File: src/rtl/freq_count_latch.sv
// freq_count_latch: gated BCD edge counter with result latch for the frequency meter.
module freq_count_latch #(
  parameter int unsigned DIGITS      = 4,
  parameter int unsigned SYNC_STAGES = 2
) (
  input  logic                  clk,
  input  logic                  rst,
  input  logic                  gate_in,
  input  logic                  sig_in,
  input  logic                  sel_ok,
  input  logic [1:0]            range_in,
  output logic [4*DIGITS-1:0]   bcd_out,
  output logic [1:0]            range_out,
  output logic                  overflow,
  output logic                  data_valid,
  output logic                  busy
);

  localparam int unsigned CW = 4 * DIGITS;
  localparam logic [CW-1:0] ALL_NINES = {DIGITS{4'h9}};

  localparam logic [1:0] WAIT_LOW  = 2'd0;
  localparam logic [1:0] WAIT_OPEN = 2'd1;
  localparam logic [1:0] COUNT     = 2'd2;
  localparam logic [1:0] LATCH     = 2'd3;

  logic [SYNC_STAGES-1:0] gate_sync_q, sig_sync_q, settle_q;
  logic                   gate_d1_q, sig_d1_q;
  logic                   gate_s, sig_s, gate_rise, gate_fall, sig_rise, settled, cnt_en;

  logic [1:0]    state_q, state_d;
  logic [CW-1:0] count_q, count_d;
  logic          ovf_q, ovf_d;
  logic [1:0]    rng_q, rng_d;
  logic [CW-1:0] bcd_q, bcd_d;
  logic [1:0]    range_q, range_d;
  logic          ovf_out_q, ovf_out_d;
  logic          dv_q, dv_d;
  logic          busy_q, busy_d;

  // BCD increment with ripple carry across digits (caller handles all-nines)
  function automatic logic [CW-1:0] bcd_inc(input logic [CW-1:0] v);
    logic [CW-1:0] r;
    logic          carry;
    r     = v;
    carry = 1'b1;
    for (int i = 0; i < int'(DIGITS); i++) begin
      if (carry) begin
        if (v[4*i +: 4] == 4'd9) begin
          r[4*i +: 4] = 4'd0;
        end else begin
          r[4*i +: 4] = v[4*i +: 4] + 4'd1;
          carry       = 1'b0;
        end
      end
    end
    return r;
  endfunction

  // Input synchronizers, edge-detect registers and post-reset settle tracker
  always_ff @(posedge clk) begin
    if (rst) begin
      gate_sync_q <= '0;
      sig_sync_q  <= '0;
      gate_d1_q   <= 1'b0;
      sig_d1_q    <= 1'b0;
      settle_q    <= '0;
    end else begin
      gate_sync_q <= {gate_sync_q[SYNC_STAGES-2:0], gate_in};
      sig_sync_q  <= {sig_sync_q[SYNC_STAGES-2:0], sig_in};
      gate_d1_q   <= gate_s;
      sig_d1_q    <= sig_s;
      settle_q    <= {settle_q[SYNC_STAGES-2:0], 1'b1};
    end
  end

  assign gate_s    = gate_sync_q[SYNC_STAGES-1];
  assign sig_s     = sig_sync_q[SYNC_STAGES-1];
  assign gate_rise = gate_s & ~gate_d1_q;
  assign gate_fall = ~gate_s & gate_d1_q;
  assign sig_rise  = sig_s & ~sig_d1_q;
  assign cnt_en    = sig_rise & gate_s;
  // gate_s is only trustworthy once the synchronizer has refilled after reset,
  // so a window already open at reset release is seen as high and discarded
  assign settled   = settle_q[SYNC_STAGES-1];

  // State, counter and latched-result registers
  always_ff @(posedge clk) begin
    if (rst) begin
      state_q   <= WAIT_LOW;
      count_q   <= '0;
      ovf_q     <= 1'b0;
      rng_q     <= 2'b00;
      bcd_q     <= '0;
      range_q   <= 2'b00;
      ovf_out_q <= 1'b0;
      dv_q      <= 1'b0;
      busy_q    <= 1'b0;
    end else begin
      state_q   <= state_d;
      count_q   <= count_d;
      ovf_q     <= ovf_d;
      rng_q     <= rng_d;
      bcd_q     <= bcd_d;
      range_q   <= range_d;
      ovf_out_q <= ovf_out_d;
      dv_q      <= dv_d;
      busy_q    <= busy_d;
    end
  end

  // Next-state, counting and latch decisions
  always_comb begin
    state_d   = state_q;
    count_d   = count_q;
    ovf_d     = ovf_q;
    rng_d     = rng_q;
    bcd_d     = bcd_q;
    range_d   = range_q;
    ovf_out_d = ovf_out_q;
    dv_d      = 1'b0;

    case (state_q)
      WAIT_LOW: begin
        count_d = '0;
        ovf_d   = 1'b0;
        if (settled && !gate_s) state_d = WAIT_OPEN;
      end
      WAIT_OPEN: begin
        count_d = '0;
        ovf_d   = 1'b0;
        if (gate_rise && sel_ok) begin
          rng_d   = range_in;
          state_d = COUNT;
          // the opening cycle itself may carry a signal edge
          count_d = CW'(cnt_en);
        end
      end
      COUNT: begin
        if (!sel_ok || (range_in != rng_q)) begin
          state_d = WAIT_LOW;
        end else if (gate_fall) begin
          state_d   = LATCH;
          bcd_d     = count_q;
          range_d   = rng_q;
          ovf_out_d = ovf_q;
          dv_d      = 1'b1;
        end else if (cnt_en) begin
          if (count_q == ALL_NINES) ovf_d   = 1'b1;
          else                      count_d = bcd_inc(count_q);
        end
      end
      default: begin
        count_d = '0;
        ovf_d   = 1'b0;
        state_d = WAIT_OPEN;
      end
    endcase

    busy_d = (state_d == COUNT);
  end

  assign bcd_out    = bcd_q;
  assign range_out  = range_q;
  assign overflow   = ovf_out_q;
  assign data_valid = dv_q;
  assign busy       = busy_q;

endmodule

File: config.mk
export PLATFORM = asap7
export DESIGN_NAME = freq_count_latch
export DESIGN_NICKNAME = d
export VERILOG_FILES = /design/src/rtl/freq_count_latch.sv
export SDC_FILE = /design/constraint.sdc
export NUM_CORES = 1
export LEC_CHECK = 0
export ABC_AREA = 0
export ABC_CLOCK_PERIOD_IN_PS = 350
export BUFFER_PORTS_ARGS = -buffer_cell BUFx2_ASAP7_75t_R
export CAP_MARGIN = 20
export CORE_MARGIN = 1
export CORE_UTILIZATION = 55
export CORNER = TC
export CTS_CLUSTER_DIAMETER = 5
export DETAILED_ROUTE_END_ITERATION = 10
export GPL_TIMING_DRIVEN = 0
export HOLD_SLACK_MARGIN = 3.0
export PLACE_DENSITY = 0.75
export RECOVER_POWER = 50
export SYNTH_ARGS = -nofsm -noshare
export SYNTH_HDL_FRONTEND = slang
export SYNTH_SLANG_ARGS = --single-unit
export TNS_END_PERCENT = 20
File: constraint.sdc
# times in ps, capacitances in fF
create_clock -name clk -period 350 [get_ports clk]
set_clock_uncertainty 10 [all_clocks]
set_input_delay 17.5 -clock clk [delete_from_list [all_inputs] [get_ports clk]]
set_output_delay 17.5 -clock clk [all_outputs]
set_load 1 [all_outputs]
# Yosys cells after proc, flatten, opt, wreduce, memory -nomap -nowiden
# Index checks and enable logic that the tools add are counted.
# W data, S select, Z words.
# classes
addsub	4
n_eq_ne	16
n_mux	40
bitwise_logic	10
n_reduce_logical	15
# op_table
operator	count
$mux W16	4
$pmux W16 S2	1
$mux W4	7
$mux W1	23
$add A4 B1 Y4 const B	4
$eq A16 B16 Y1 const B	1
$eq A4 B4 Y1 const B	4
$reduce_and A5 Y1	3
$ne A2 B2 Y1 const B	7
$mux W2	4
$reduce_and A4 Y1	2
$not A1 Y1	6
$pmux W2 S3	1
$and A1 B1 Y1	4
$eq A2 B2 Y1 const B	2
$reduce_and A3 Y1	1
$reduce_or A3 Y1	1
$eq A2 B1 Y1 const B	1
$logic_and A1 B1 Y1	2
$logic_not A1 Y1	2
$logic_not A2 Y1	1
$ne A2 B2 Y1	1
$reduce_and A2 Y1	1
$reduce_or A2 Y1	1
$logic_or A1 B1 Y1	1
# word_totals
regBits	50
inputBits	7
output_inout_bits	21
wordCells	103

# Longest topological paths before layout
# Gate-level depths: netlist (run 1).
# logic_depth
ltp_word	25
depth_mapped	8
mapped_depth_nobuf	6

# Worst setup path before layout (run 1)
# OpenSTA, ideal clock, no wires.
# synth_path
kind	flip-flop to flip-flop
startpoint	register count_q[5]
endpoint	register count_q[15]
setup_ps	21.7
t_arrival_ps	281.4
t_required_ps	318.3
slack_ps	36.9
stages_incl_launch_ff	8
n_path_buf	1
period_less_slack_ps	313.1
path_cell_list	DFFHQNx1 -> INVx1 -> OR4x1 -> OR4x2 -> AO21x2 -> BUFx12f -> AO21x1 -> AOI21x1
# synth_via
elab_chain_len	16
word_cells_on_any_way	18
cone_classes	4 x eq/ne; 13 x mux; 1 x reduce/logical
# synth_lines
element	line	text
start: declaration	32	logic [CW-1:0] count_q, count_d;
start signal: assignment	101	count_q <= count_d;
$eq A4 B4 Y1	49	if (v[4*i +: 4] == 4'd9) begin
$mux W1	49	
$mux W1	48	if (carry) begin
$mux W1	149	if (count_q == ALL_NINES) ovf_d = 1'b1;
$mux W1	148	end else if (cnt_en) begin
$mux W1	142	end else if (gate_fall) begin
$mux W1	140	if (!sel_ok || (range_in != rng_q)) begin
$mux W1	123	case (state_q)
$mux W1	48	
$mux W1	149	
$mux W1	148	
$mux W1	142	
$mux W1	140	
$mux W1	123	
$ne A2 B2 Y1 (no source line)	n/a	
$reduce_and A5 Y1 (no source line) *	n/a	
# Mark *: on every way between the ends. The rest lies on a longest branch, timed or not. The select of a mux whose other input is x is not followed.
# A chain may end at the register's enable or synchronous reset.

# Worst setup path in the final report (run 1)
# Ends and elaborated chain as after synthesis.

==> results of run 1 <==
stage by stage:
stage	util (%)	power (µW)	instances	hold WS, ps	area (µm²)
global route	65.5	257	366	5.10	38.5
floorplan	-	185	265	13.5	33.6
detailed placement	63.1	188	347	30.7	37.1
finish	65.5	252	366	4.85	38.5
CTS	65.5	253	366	3.16	38.5
global placement	63.1	188	347	30.2	37.1
cells in the final DEF (no fill, tap or decap):
cell type	n
AO21x1	4
BUFx2	59
OR4x2	1
OR5x1	3
AOI211x1	1
NOR3x1	1
BUFx12f	1
AND3x1	10
OA211x2	21
AO32x1	3
NAND2x1	29
BUFx6f	1
OR2x2	1
NOR2x1	8
AO221x1	2
DFFHQNx1	50
OR3x1	8
AND5x1	3
AND2x2	7
OR4x1	6
OA21x2	11
AO21x2	1
XNOR2x2	1
AOI21x1	10
BUFx4f	1
AND4x1	10
INVx1	48
INVx3	1
OAI21x1	5
BUFx3	1
XOR2x2	2
per-layer routing:
layer | vias up | part of all wire, % | global-route usage (%)
M4 | 24 | 7.8 | 2.05
M1 | 977 | - | -
M2 | 1264 | 42 | 17.1
M5 | 0 | 2.8 | 2.23
M3 | 132 | 48 | 14.7
M6 | 0 | 0 | 0
M7 | - | 0 | 0
synth_stat cells (2+ instances only):
cell       n
DFFHQNx1  50
INVx1     48
NAND2x1   29
OA211x2   21
BUFx2     14
OA21x2    11
AND3x1    10
AND4x1    10
AOI21x1   10
NOR2x1     8
OR3x1      8
AND2x2     7
OR4x1      6
OAI21x1    5
AO21x1     4
AND5x1     3
AO32x1     3
OR5x1      3
AO221x1    2
XOR2x2     2
logic make-up (layout without fill, tap and decap cells):
family          after synthesis  in the layout  synth area share, %
xor+xnor                      3              3                 1.43
simple gates                 87             87                 24.2
flops                        50             50                 43.4
buf+inv                      67            112                 11.3
compound gates               58             58                 19.6
area by class of cell:
cell class | count | area share (%)
Sequential cell | 50 | 37.9
Inverter | 49 | 5.64
Timing Repair Buffer | 38 | 7.20
Multi-Input combinational cell | 148 | 39.5
Buffer | 18 | 4.24
Clock buffer | 7 | 1.33
Tap cell | 56 | 4.24
power groups by stage:
stage	combinational [µW]	sequential, µW	clock (µW)
after global routing	13.0	170	74.6
after global placement	10.1	178	0
after floorplan	7.75	177	0
after detailed placement	10.1	178	0
final	12.4	170	69.5
after CTS	12.4	170	70.7
critical path, delay by kind of cell (launching register included):
family	cells	cell delay (ps)
compound gates	3	80
simple gates	2	107
buf+inv	2	52
flops	1	75
registers in the layout, indices dropped and copies added, names as in the netlist:
name	cells
bcd_out	16
busy	1
count_q	16
data_valid	1
gate_d1_q	1
gate_sync_q	2
overflow	1
ovf_q	1
range_out	2
rng_q	2
settle_q	2
sig_d1_q	1
sig_sync_q	2
state_q	2
path summary, 6_finish.rpt:
path / start / to
worst min-delay path: rst / count_q[10]$_SDFFE_PP0P_
worst min register to register: gate_sync_q[0]$_SDFF_PP0_ / gate_sync_q[1]$_SDFF_PP0_
worst max register to register: count_q[5]$_SDFFE_PP0P_ / count_q[15]$_SDFFE_PP0P_
worst max-delay path: count_q[5]$_SDFFE_PP0P_ / count_q[15]$_SDFFE_PP0P_
==> flow_summary.json, run 1 <==
{
  "status": "completed",
  "seqCellArea_um2": 14.6,
  "ff2ff_setup_slack_ps": 7,
  "synth_top_area_share_pct": 43.4,
  "critPathMaxStageDelay_ps": 75,
  "crit_fanout": 10,
  "wl_m4_um": 44,
  "viasPerCell": 6.55,
  "cp-end-kind": "register",
  "syn_inst": 265,
  "cpMaxStageDelayCell": "DFFHQNx1",
  "arrival_ps": 373,
  "drv_cap": 0,
  "finalCritPeriodShare_pct": 98.0,
  "cts-resized-gates": 0,
  "wl_per_cell_um": 1.54,
  "share_comb_of_total_power_pct": 4.9,
  "synth_area_um2": 33.6,
  "synth_top_cells_by_area": "DFFHQNx1, NAND2x1, OA211x2",
  "routed-via-count": 2397,
  "fillerInstances": 339,
  "clk_root_buffer_cell": "BUFx2",
  "io_buffer_count": 26,
  "antenna-diode-count": 0,
  "crit_chain": "INVx1 > OR4x1 > OR4x2 > AO21x2 > BUFx12f > AO21x1 > AOI21x1",
  "slew_headroom_pct": 80.2,
  "vdd_drop_max_v": 0.00191,
  "grt_first_pass_wirelength_um": 950,
  "pwr-share-clk_pct": 27.6,
  "grt_max_degree": 14,
  "gp_congestion": 0.529,
  "power_density_nw_per_um2": 6540,
  "leakagePower_uw": 0.0374,
  "clock_sinks": 50,
  "ys_types": 31,
  "ant_nets": 0,
  "overflow": 0,
  "synth_warnings": 1,
  "die_area_um2": 96.3,
  "drc_errors": 0,
  "start_kind": "register",
  "yosys.area.top_type": "DFFHQNx1",
  "drt_first_pass_iters": 2,
  "worstSetupPathType": "reg -> reg",
  "cts_buffers": 5,
  "totalWireLength_um": 562,
  "hold_violations": 0,
  "cts_setup_buffers": 0,
  "p_sw_uw": 56.9,
  "ios": 28,
  "drt_iter0_markers": 49,
  "p_seq_share_pct": 67.5,
  "floorplan.initialDensity_pct": 57.1,
  "cts_buffer_depth": 2,
  "setup_viol": 0,
  "fp-row-count": 28,
  "setup_slack_ps": 7.12,
  "max_freq_mhz": 2920,
  "dr_wl_m3_um": 267,
  "period_needed_ps": 343,
  "p_sw_share_pct": 22.6,
  "worst_slew_pin_slew_ps": 63.2,
  "grt_usage_pct": 7.44,
  "hold_class": "in -> reg",
  "reg2reg_depth": 7,
  "slew_violations": 0,
  "synthFlopType": "DFFHQNx1",
  "insertion_delay_ps": 57,
  "syn-num-nets": 272,
  "final.setup.tns_ps": 0,
  "syn2layout_area_growth_pct": 14.6,
  "ys_seq_elements": 50,
  "cts_tree": "built",
  "die_h_um": 9.81,
  "grt_pass1_vias": 2175,
  "dp_hpwl_um": 403,
  "ys_seq_area_share_pct": 43.4,
  "multi_input_area_um2": 15.2,
  "clk_pin_slew_worst_paths_ps": 41,
  "synthArstFlopShare_pct": 0,
  "hold_depth": 4,
  "required_ps": 380,
  "rsz0062_at_grt": "false",
  "die_w_um": 9.81,
  "cts_hold_buf": 12,
  "nets": 317,
  "m2_length_um": 234,
  "preCtsSetupSlack_ps": 18.9,
  "htreeDepth": 2,
  "avgSynthCellArea_um2": 0.127,
  "cellInternalPower_uw": 195,
  "core-area_um2": 58.8,
  "drive_above_1_share_pct": 35.2
}
(Power assumes the default switching activity.)
==> inputs of run 2 (changes only) <==
--- a/config.mk
+++ b/config.mk
@@ -8,5 +8,4 @@
 export ABC_AREA = 0
 export ABC_CLOCK_PERIOD_IN_PS = 350
-export BUFFER_PORTS_ARGS = -buffer_cell BUFx2_ASAP7_75t_R
 export CAP_MARGIN = 20
 export CORE_MARGIN = 1
@@ -15,7 +14,8 @@
 export CTS_CLUSTER_DIAMETER = 5
 export DETAILED_ROUTE_END_ITERATION = 10
+export DONT_BUFFER_PORTS = 1
 export GPL_TIMING_DRIVEN = 0
 export HOLD_SLACK_MARGIN = 3.0
-export PLACE_DENSITY = 0.75
+export PLACE_DENSITY = 0.71
 export RECOVER_POWER = 50
 export SYNTH_ARGS = -nofsm -noshare
--- a/constraint.sdc
+++ b/constraint.sdc
@@ -4,3 +4,3 @@
 set_input_delay 17.5 -clock clk [delete_from_list [all_inputs] [get_ports clk]]
 set_output_delay 17.5 -clock clk [all_outputs]
-set_load 1 [all_outputs]
+set_load 10 [all_outputs]
==> flow_summary.json, run 2 (synthesis gave the netlist of run 1 again) <==
{
  "status": "completed",
  "die_area_um2": 96.3,
  "drt_iter0_markers": 40,
  "clk_pin_slew_worst_paths_ps": 44,
  "crit_end": "count_q[15]$_SDFFE_PP0P_",
  "grt.busiest_layer": "M2",
  "share_comb_of_total_power_pct": 4.8,
  "final.setup.tns_ps": 0,
  "cpMaxStageDelayCell": "DFFHQNx1",
  "setup_viol": 0,
  "viasPerCell": 6.50,
  "grt_use_m4_pct": 2.09,
  "drc_errors": 0,
  "insertion_delay_ps": 58,
  "finalCritPeriodShare_pct": 96.6,
  "hold_class": "in -> reg",
  "core-area_um2": 58.8,
  "path_buf_inv": 2,
  "rsz0062_at_grt": "false",
  "slew_violations": 0,
  "leakagePower_uw": 0.0349,
  "hold_violations": 0,
  "worstSetupPathType": "reg -> reg",
  "cts_buffer_depth": 2,
  "period_needed_ps": 338,
  "grt_max_degree": 15,
  "overflow": 0,
  "cts_buffers": 5,
  "cellInternalPower_uw": 196,
  "fillerInstances": 329,
  "grt_use_m3_pct": 14.0,
  "die_h_um": 9.81,
  "dp_hpwl_um": 395,
  "power_density_nw_per_um2": 6870,
  "ios": 28,
  "p_sw_uw": 59.3,
  "wl_per_cell_um": 1.61,
  "slew_headroom_pct": 67.9,
  "cp-startpoint": "count_q[5]$_SDFFE_PP0P_",
  "floorplan.initialDensity_pct": 57.1,
  "pwr-share-clk_pct": 28.7,
  "globalRoutem2Util_pct": 17.8,
  "worst_slew_pin_slew_ps": 103,
  "ff2ff_setup_slack_ps": 12,
  "die_w_um": 9.81,
  "arrival_ps": 370,
  "start_kind": "register",
  "crit_fanout": 10,
  "ant_nets": 0,
  "required_ps": 382,
  "layout_commonest_cell": "DFFHQNx1",
  "max_freq_mhz": 2960,
  "cts_tree": "built",
  "htreeDepth": 2,
  "nets": 297,
  "hold_slack_ps": 6.33,
  "fp-row-count": 28,
  "p_seq_share_pct": 66.5,
  "fin_util_pct": 63.1,
  "vdd_drop_max_v": 0.00176,
  "antenna-diode-count": 0,
  "crit_chain": "INVx1 > OR4x1 > OR4x2 > AO21x2 > BUFx12f > AO21x1 > AOI21x1",
  "grt_first_pass_wirelength_um": 935,
  "cp_top_family": "simple AND/OR/NAND/NOR gates",
  "critPathMaxStageDelay_ps": 76,
  "cp-end-kind": "register",
  "routed-via-count": 2256,
  "syn2layout_area_growth_pct": 10.5,
  "clock_sinks": 50,
  "drt_first_pass_iters": 3,
  "cts_setup_buffers": 0,
  "grt_usage_pct": 7.40,
  "p_sw_share_pct": 23.2,
  "clk_root_buffer_cell": "BUFx2",
  "totalWireLength_um": 558,
  "drive_above_1_share_pct": 30.9,
  "r2r-end": "count_q[15]$_SDFFE_PP0P_",
  "path_depth": 7,
  "io_buffer_count": 0,
  "gp_congestion": 0.532,
  "reg2reg_depth": 7,
  "r2r-start": "count_q[5]$_SDFFE_PP0P_",
  "grt_pass1_vias": 2079,
  "drv_cap": 0,
  "layout_common_cells": "DFFHQNx1, INVx1, BUFx2"
}
==> run 2: power groups by stage <==
stage / Clock (µW) / Combinational [µW] / Sequential (µW)
2_1_floorplan: 0 / 7.81 / 177
3_3_place_gp: 0 / 9.02 / 178
3_5_place_dp: 0 / 9.00 / 178
4_1_cts: 75.1 / 12.1 / 170
5_1_grt: 79.1 / 12.7 / 170
6_report: 73.2 / 12.2 / 170
==> run 2: worst min-delay path by stage <==
stage / slack, ps / cells after the start / startpoint / to
2_1_floorplan: 14 / 1 / gate_in / gate_sync_q[0]$_SDFF_PP0_
3_3_place_gp: 14 / 1 / gate_in / gate_sync_q[0]$_SDFF_PP0_
3_5_place_dp: 14 / 1 / gate_in / gate_sync_q[0]$_SDFF_PP0_
4_1_cts: 5 / 5 / rst / ovf_q$_SDFFE_PP0P_
5_1_grt: 5 / 5 / rst / ovf_q$_SDFFE_PP0P_
6_report: 6 / 5 / rst / ovf_q$_SDFFE_PP0P_
==> run 2: layout make-up <==
class	instances	area, µm²	area share (%)
Timing Repair Buffer	18	1.31	3.54
Buffer	18	1.63	4.40
Multi-Input combinational cell	148	15.2	40.9
Clock buffer	7	0.510	1.38
Tap cell	56	1.63	4.40
Inverter	49	2.17	5.85
Clock inverter	1	0.0729	0.196
Sequential cell	50	14.6	39.3
==> run 2: routing by layer <==
layer / wire length (µm) / vias to the layer above
M7: 0 / -
M6: 0 / 0
M5: 20 / 0
M4: 36 / 22
M3: 260 / 92
M2: 241 / 1204
M1: - / 938
==> run 2: worst min-delay path, cell delays in order <==
cell   delay (ps)
BUFx2          14
BUFx2          22
BUFx2          22
OR3x1          15
INVx1           6
==> run 2: what timing repair did <==
item	in CTS	in global routing
resized for setup	0	0
setup endpoints to repair	0	0
hold buffers	18	0
hold endpoints to repair	17	0
==> run 2: stage by stage <==
step | setup WS, ps | total power (µW) | area [µm²] | instances
after floorplan | 36.9 | 185 | 33.6 | 265
after global placement | 20.7 | 187 | 35.2 | 321
after detailed placement | 18.8 | 187 | 35.2 | 321
after CTS | 13.3 | 257 | 37.1 | 347
after global routing | 1.51 | 262 | 37.1 | 347
final | 12.0 | 255 | 37.1 | 347
==> inputs of run 3 (changes only) <==
--- a/config.mk
+++ b/config.mk
@@ -12,4 +12,5 @@
 export CORE_UTILIZATION = 55
 export CORNER = TC
+export CTS_BUF_LIST = BUFx8_ASAP7_75t_R
 export CTS_CLUSTER_DIAMETER = 5
 export DETAILED_ROUTE_END_ITERATION = 10
@@ -19,4 +20,5 @@
 export PLACE_DENSITY = 0.71
 export RECOVER_POWER = 50
+export SLEW_MARGIN = 20
 export SYNTH_ARGS = -nofsm -noshare
 export SYNTH_HDL_FRONTEND = slang
--- a/constraint.sdc
+++ b/constraint.sdc
@@ -4,3 +4,3 @@
 set_input_delay 17.5 -clock clk [delete_from_list [all_inputs] [get_ports clk]]
 set_output_delay 17.5 -clock clk [all_outputs]
-set_load 10 [all_outputs]
+set_load 1 [all_outputs]
==> flow_summary.json, run 3 (synthesis gave the netlist of run 1 again) <==
{
  "status": "completed",
  "grt_max_degree": 15,
  "cts_tree": "built",
  "ios": 28,
  "worstSetupPathType": "reg -> reg",
  "syn2layout_area_growth_pct": 10.6,
  "core-area_um2": 58.8,
  "cts_buffer_depth": 2,
  "clock_sinks": 50,
  "die_area_um2": 96.3,
  "clk_pin_slew_worst_paths_ps": 19,
  "setup_slack_ps": 19.5,
  "fp-row-count": 28,
  "arrival_ps": 355,
  "ant_nets": 0,
  "r2r-start": "count_q[5]$_SDFFE_PP0P_",
  "io_buffer_count": 0,
  "wl_per_cell_um": 1.62,
  "drc_errors": 0,
  "setup_viol": 0,
  "hold_violations": 0,
  "slew_headroom_pct": 80.5,
  "rsz0062_at_grt": "false",
  "grt_pass1_vias": 2049,
  "cts_setup_buffers": 0,
  "totalWireLength_um": 551,
  "finalCritPeriodShare_pct": 94.4,
  "preCtsSetupSlack_ps": 18.8,
  "die_w_um": 9.81,
  "holdCritStartpoint": "rst",
  "drive_above_1_share_pct": 28.8,
  "floorplan.initialDensity_pct": 57.1,
  "cp-end-kind": "register",
  "htreeDepth": 2,
  "routed-via-count": 2248,
  "die_h_um": 9.81,
  "vdd_drop_max_v": 0.00339,
  "grt_usage_pct": 7.23,
  "layout_common_cells": "INVx1, DFFHQNx1, NAND2x1",
  "final.setup.tns_ps": 0,
  "start_kind": "register",
  "crit_fanout": 10,
  "cp-startpoint": "count_q[5]$_SDFFE_PP0P_",
  "viasPerCell": 6.59,
  "drt_first_pass_iters": 4,
  "period_needed_ps": 330,
  "fin_util_pct": 63.1,
  "antenna-diode-count": 0,
  "required_ps": 375,
  "power_density_nw_per_um2": 7750,
  "design_area_um2": 37.1,
  "nets": 291,
  "drt_iter0_markers": 44,
  "leakagePower_uw": 0.0352,
  "grt_first_pass_wirelength_um": 924,
  "clk_root_buffer_cell": "BUFx8",
  "worst_slew_pin_slew_ps": 62.3,
  "gp_congestion": 0.532,
  "hold_class": "in -> reg",
  "max_freq_mhz": 3030,
  "slew_violations": 0,
  "cts_buffers": 5,
  "overflow": 0,
  "insertion_delay_ps": 49,
  "fin_total_pwr_uw": 288,
  "dp_hpwl_um": 395,
  "placed_cell_area_um2": 35.2,
  "drv_cap": 0
}
run 3: metal layers:
metal  vias to the layer above  part of all wire, %  global-route usage (%)  wire length (µm)
M7                           -                    0                       0                 0
M6                           0                    0                       0                 0
M5                           0                  3.1                    1.92                17
M4                          25                  6.2                    1.68                34
M3                          94                   47                    14.0               260
M2                        1203                   43                    17.5               239
M1                         926                    -                       -                 -
run 3: power by group:
| part | total (µW) | internal [µW] | switching (µW) | leakage (µW) |
|---|---|---|---|---|
| Sequential | 171 | 170 | 1.06 | 0.0110 |
| Clock | 105 | 51.1 | 54.3 | 0.00132 |
| Combinational | 10.9 | 4.90 | 6.03 | 0.0229 |
run 3: path summary, 6_finish.rpt:
kind / end / slack, ps / cells after the start
max: count_q[15]$_SDFFE_PP0P_ / 20 / 7
min: ovf_q$_SDFFE_PP0P_ / 7 / 4
max reg2reg: count_q[15]$_SDFFE_PP0P_ / 20 / 7
min reg2reg: gate_sync_q[1]$_SDFF_PP0_ / 38 / 1
run 3: cell type report:
type | count | area (µm²)
clock inverters | 3 | 0.160
clock buffers | 5 | 0.875
flip-flops and latches | 50 | 14.6
inverters | 49 | 2.17
plain buffers | 18 | 1.63
fillers | 328 | 21.7
well taps | 56 | 1.63
repair buffers | 12 | 0.875
multi-input cells | 148 | 15.2
run 3: critical path, stage by stage (launching register included):
cell	delay [ps]
DFFHQNx1	69
INVx1	24
OR4x1	49
OR4x2	58
AO21x2	44
BUFx12f	27
AO21x1	24
AOI21x1	11
run 3: repair_timing:
action                    4_1_cts  5_1_grt
hold endpoints to repair        7        0
resized for setup               0        0
hold buffers                   12        0
run 3: per-stage QoR:
step | cells | hold slack, ps
2_1_floorplan | 265 | 13.5
3_3_place_gp | 321 | 13.6
3_5_place_dp | 321 | 13.7
4_1_cts | 341 | 4.82
5_1_grt | 341 | 6.35
6_report | 341 | 6.56
